==> src/rtl/usb_tx_arbiter_pkg.sv <==
// Shared constants and types for the USB TX arbiter: header byte codes,
// channel limit, FSM state encoding and the round-robin pointer advance.
package usb_tx_arbiter_pkg;

  localparam logic [7:0] USB_TX_HDR_START    = 8'hA0;
  localparam logic [7:0] USB_TX_HDR_CONT     = 8'hB0;
  localparam int         USB_TX_MAX_CHANNELS = 16;

  typedef enum logic [1:0] {
    ARB_IDLE   = 2'd0,
    ARB_HEADER = 2'd1,
    ARB_DATA   = 2'd2
  } usb_tx_arbiter_state_t;

  // Pointer to the channel after idx, wrapping at n-1.
  function automatic logic [3:0] next_ptr(input logic [3:0] idx, input int n);
    return (int'(idx) >= n - 1) ? 4'd0 : idx + 4'd1;
  endfunction

endpackage

==> src/rtl/usb_tx_arbiter_rr_priority_select.sv <==
// Combinational round-robin picker: first asserted request at or after ptr,
// wrapping at N-1 -> 0. Returns the winner index and a valid flag.
module rr_priority_select
  import usb_tx_arbiter_pkg::*;
#(
  parameter int N = 4
) (
  input  logic [N-1:0] req,
  input  logic [3:0]   ptr,
  output logic [3:0]   idx,
  output logic         valid
);

  logic [N-1:0] rot;

  always_comb begin
    rot   = N'({req, req} >> ptr);
    idx   = '0;
    valid = 1'b0;
    for (int off = 0; off < N; off++) begin
      if (!valid && rot[off]) begin
        valid = 1'b1;
        idx   = (int'(ptr) + off >= N) ? 4'(int'(ptr) + off - N) : 4'(int'(ptr) + off);
      end
    end
  end

endmodule

==> src/rtl/usb_tx_arbiter.sv <==
// Round-robin packet arbiter merging up to 16 byte streams onto one AXIS sink.
// Define USB_TX_ARBITER_HEADER_EN to prefix every grant with a channel header byte.
module usb_tx_arbiter
  import usb_tx_arbiter_pkg::*;
#(
  parameter int NUM_CHANNELS = 4,
  parameter int MAX_BURST    = 256
) (
  input  logic                      clk,
  input  logic                      rst,
  input  logic [NUM_CHANNELS*8-1:0] s_tdata,
  input  logic [NUM_CHANNELS-1:0]   s_tvalid,
  input  logic [NUM_CHANNELS-1:0]   s_tlast,
  output logic [NUM_CHANNELS-1:0]   s_tready,
  output logic [7:0]                m_tdata,
  output logic                      m_tvalid,
  output logic                      m_tlast,
  input  logic                      m_tready,
  output logic [3:0]                grant_id,
  output logic                      busy
);

  usb_tx_arbiter_state_t state;
  logic [3:0]  rr_ptr;
  logic [15:0] burst_cnt;
  logic [3:0]  sel_idx;
  logic        sel_valid;
  logic [7:0]  g_data;
  logic        g_valid;
  logic        g_last;
  logic        at_cap;
  logic        beat;

`ifdef USB_TX_ARBITER_HEADER_EN
  logic [NUM_CHANNELS-1:0] cont;
  logic [7:0]              hdr_byte;
  logic                    sel_cont;
`endif

  rr_priority_select #(.N(NUM_CHANNELS)) u_sel (
    .req   (s_tvalid),
    .ptr   (rr_ptr),
    .idx   (sel_idx),
    .valid (sel_valid)
  );

  always_comb begin
    g_data  = '0;
    g_valid = 1'b0;
    g_last  = 1'b0;
    for (int i = 0; i < NUM_CHANNELS; i++) begin
      if (4'(i) == grant_id) begin
        g_data  = s_tdata[8*i +: 8];
        g_valid = s_tvalid[i];
        g_last  = s_tlast[i];
      end
    end
  end

`ifdef USB_TX_ARBITER_HEADER_EN
  always_comb begin
    sel_cont = 1'b0;
    for (int i = 0; i < NUM_CHANNELS; i++)
      if (4'(i) == sel_idx) sel_cont = cont[i];
  end
`endif

  assign at_cap = (burst_cnt == 16'(MAX_BURST - 1));
  assign beat   = m_tvalid && m_tready;
  assign busy   = (state != ARB_IDLE);

  // Data phase is a pure pass-through of the granted channel; no bubble.
  always_comb begin
    s_tready = '0;
    m_tdata  = '0;
    m_tvalid = 1'b0;
    m_tlast  = 1'b0;
    case (state)
`ifdef USB_TX_ARBITER_HEADER_EN
      ARB_HEADER: begin
        m_tvalid = 1'b1;
        m_tdata  = hdr_byte;
      end
`endif
      ARB_DATA: begin
        m_tdata  = g_data;
        m_tvalid = g_valid;
        m_tlast  = g_last || at_cap;
        for (int i = 0; i < NUM_CHANNELS; i++)
          if (4'(i) == grant_id) s_tready[i] = m_tready;
      end
      default: ;
    endcase
  end

  always_ff @(posedge clk) begin
    if (rst) begin
      state     <= ARB_IDLE;
      rr_ptr    <= '0;
      grant_id  <= '0;
      burst_cnt <= '0;
`ifdef USB_TX_ARBITER_HEADER_EN
      cont      <= '0;
      hdr_byte  <= '0;
`endif
    end else begin
      case (state)
        ARB_IDLE: begin
          if (sel_valid) begin
            grant_id  <= sel_idx;
            burst_cnt <= '0;
`ifdef USB_TX_ARBITER_HEADER_EN
            hdr_byte  <= (sel_cont ? USB_TX_HDR_CONT : USB_TX_HDR_START) | {4'h0, sel_idx};
            state     <= ARB_HEADER;
`else
            state     <= ARB_DATA;
`endif
          end
        end
`ifdef USB_TX_ARBITER_HEADER_EN
        ARB_HEADER: begin
          if (m_tready) state <= ARB_DATA;
        end
`endif
        ARB_DATA: begin
          if (beat) begin
            burst_cnt <= burst_cnt + 16'd1;
            if (g_last || at_cap) begin
`ifdef USB_TX_ARBITER_HEADER_EN
              // A capped burst leaves the packet open; its next header says so.
              for (int i = 0; i < NUM_CHANNELS; i++)
                if (4'(i) == grant_id) cont[i] <= !g_last;
`endif
              rr_ptr <= next_ptr(grant_id, NUM_CHANNELS);
              state  <= ARB_IDLE;
            end
          end
        end
        default: state <= ARB_IDLE;
      endcase
    end
  end

endmodule

==> config.mk <==
export PLATFORM = asap7
export DESIGN_NAME = usb_tx_arbiter
export DESIGN_NICKNAME = d
export VERILOG_FILES = /design/src/rtl/usb_tx_arbiter_pkg.sv /design/src/rtl/usb_tx_arbiter_rr_priority_select.sv /design/src/rtl/usb_tx_arbiter.sv
export SDC_FILE = /design/constraint.sdc
export NUM_CORES = 1
export LEC_CHECK = 0
export BUFFER_PORTS_ARGS = -buffer_cell BUFx2_ASAP7_75t_R
export CAP_MARGIN = 20
export CELL_PAD_IN_SITES_DETAIL_PLACEMENT = 1
export CELL_PAD_IN_SITES_GLOBAL_PLACEMENT = 1
export CORE_MARGIN = 0.75
export CORE_UTILIZATION = 42
export CORNER = TC
export CTS_CLUSTER_SIZE = 10
export DETAILED_ROUTE_END_ITERATION = 6
export PLACE_DENSITY_LB_ADDON = 0.1
export SYNTH_ARGS = -nofsm -noshare
export SYNTH_HDL_FRONTEND = slang
export SYNTH_SLANG_ARGS = --single-unit
==> constraint.sdc <==
# times in ps, capacitances in fF
create_clock -name clk -period 430 [get_ports clk]
set_input_delay 64.5 -clock clk [delete_from_list [all_inputs] [get_ports clk]]
set_output_delay 64.5 -clock clk [all_outputs]
set_load 2 [all_outputs]
==> out/qor.csv <==
metric,value,unit
status,finished clean,
CTS tree,built,
Post-DP HPWL,464,um
nature of the critical path endpoint,primary output,
DP Worst Slack,77.5,ps
DR WL/cell,1.76,um
Setup TNS,0,ps
first-pass GRT wire length,963,um
post-synth top area cell,DFFHQNx1,
Slew @ Worst Pin,143,ps
Reg2Reg Setup Slack,74,ps
Power Total,0.164,mW
relative slew slack,55.4,%
PwrDens,5410,nW/um^2
via count,2169,
M2 WL,242,um
# resized after CTS,0,
Initial Util,43.0,%
Worst-Skew Late Latency,51,ps
Final #Nets,314,
Area Growth Syn to Fin,23.1,%
final-report setup violation count,0,
DRT Wirelength,575,um
WL M4,48,um
MaxCap Viol Count,0,
Seq pwr share,37.1,%
combinational share of power,32.2,%
Syn Area/Cell,0.114,sq um
routed length on M3,266,um
setup ws final,56.9,ps
synthesized netlist cell count,217,
CP Data Required Time,366,ps
vias per inst,6.65,
critical path class,register to primary output,
setup repair bufs after CTS,0,
"Data arrival, critical path",309,ps
pin count of the biggest net entering global routing,25,
peak supply drop,1.37,mV
hold-fix buffers at CTS,0,
register area share after synthesis,24.8,%
Yosys Warn Count,1,
most frequent cells after synthesis,"AO21x1, AND2x2, DFFHQNx1",
share of layout cells above drive strength 1,52.6,%
most common cell in the netlist,AO21x1,
Die Wd,9.17,um
H-tree depth,1,
clk sinks,21,
Layout Utilization,52.9,%
Max Slew Vio Count,0,
cts bufs inserted,3,
GRT Resource Usage Total,8.70,%
grt ovf,0,
Synth top area share,24.8,%
Ant. Diodes,0,
Core ar.,57.6,sq um
DR top layer,M5,
ANT nets after route,0,
Clock Tree Root,BUFx2,
Site Rows,28,
Die Area,84.1,sq um
worst hold slack,44.2,ps
CP max stage cell,DFFHQNx1,
Clock power frac,30.6,%
crit-path leading delay family,buffers and inverters,
sw frac,28.5,%
Buf/Inv on CP,3,
distinct cell type count after synthesis,37,
CP Cell Sequence,"INVx1, BUFx3, AO21x1, OR2x2, OA211x2, BUFx2",
vias in the first global route,2163,
NetSw,0.0468,mW
crit path time final,373,ps
top_reg_cell synth,DFFHQNx1,
P_int,0.118,mW
RSZ-0062 raised after global routing,false,
cells taking the most area after synthesis,"DFFHQNx1, AO21x1, AND2x2",
final clock period utilization by the worst path,86.8,%
fmax,2680,MHz
cell leakage power,26.7,nW
Worst-path clk slew,45,ps
CP peak stage delay,63,ps
Port Buffer Count,59,
Vert. Die Dim,9.17,um
Layout Skew,7.15,ps
"Hold Violations, Final",0,
initial drt markers,36,
Crit Path Max Fanout,14,
TritonRoute pass-1 iters,3,
DRC Markers,0,
HP Class,input port to register,
worst-case clock buffer depth,2,
gpl congestion,0.535,
Synth Register Bits,21,
Fillers,466,
synthesized cell area,24.7,sq um
IO Pins,62,
crit path launch type,register,
Post-synth ARST share,0,%
[flip-flops by register name (all words and copies together), names as in the netlist]
| register | count |
|---|---|
| state | 1 |
| grant_id | 2 |
| burst_cnt | 16 |
| rr_ptr | 2 |
[path summary, 6_finish.rpt]
| check | start | endpoint | cells after the start |
|---|---|---|---|
| min | rst | grant_id[1] | 3 |
| max | grant_id[0] | m_tdata[5] | 6 |
| max reg2reg | state[1] | burst_cnt[5] | 5 |
| min reg2reg | burst_cnt[7] | burst_cnt[7] | 1 |
[routing by layer]
metal	track usage, %	vias up
M1	-	878
M2	18.9	1149
M3	16.8	106
M4	4.07	36
M5	2.31	0
M6	0	0
M7	0	-
[cells by family after synthesis]
kind of cell	Yosys count	share of synthesized area [%]
flops	21	24.8
buf+inv	29	7.55
simple gates	94	35.7
compound gates	71	31.1
xor+xnor	1	0.649
other cells	1	0.177
[final cells by class]
class / count / area, sq um / area share [%]
Tie cell: 2 / 0.0875 / 0.287
Timing Repair Buffer: 62 / 4.56 / 15.0
Sequential cell: 21 / 6.12 / 20.1
Multi-Input combinational cell: 166 / 16.7 / 54.9
Tap cell: 56 / 1.63 / 5.37
Clock buffer: 4 / 0.656 / 2.16
Inverter: 15 / 0.671 / 2.20
[layout by cell type (no fill, tap or decap), drive strengths merged, types with 6 or more instances in the layout]
cell type  netlist  layout
OR3             12      12
AO21            32      32
AND2            27      27
AND4             6       6
NAND2            6       6
DFFHQN          21      21
OR2             17      17
AND3             7       7
OA21             7       7
INV             15      15
NOR2            10      10
OA211           15      15
BUF             14      66
[power groups by stage]
stage | Clock, mW | Combinational [mW] | Sequential (mW)
floorplan | 0 | 0.0410 | 0.0628
global placement | 0 | 0.0532 | 0.0638
detailed placement | 0 | 0.0532 | 0.0638
CTS | 0.0508 | 0.0533 | 0.0611
global route | 0.0525 | 0.0558 | 0.0613
finish | 0.0504 | 0.0530 | 0.0611
[worst reg2reg max path, stage by stage, from the launching register on]
cell and delay, ps:
DFFHQNx1 93, INVx2 47, AND3x1 47, AOI221x1 80, OR4x1 62, AOI22x1 17
[through the flow]
step | std cells | area, sq um
after floorplan | 218 | 24.8
final | 326 | 30.4
after global placement | 322 | 29.8
after detailed placement | 322 | 29.8
after CTS | 326 | 30.4
after global routing | 326 | 30.4
No activity file was read; power rests on OpenSTA's default activity.
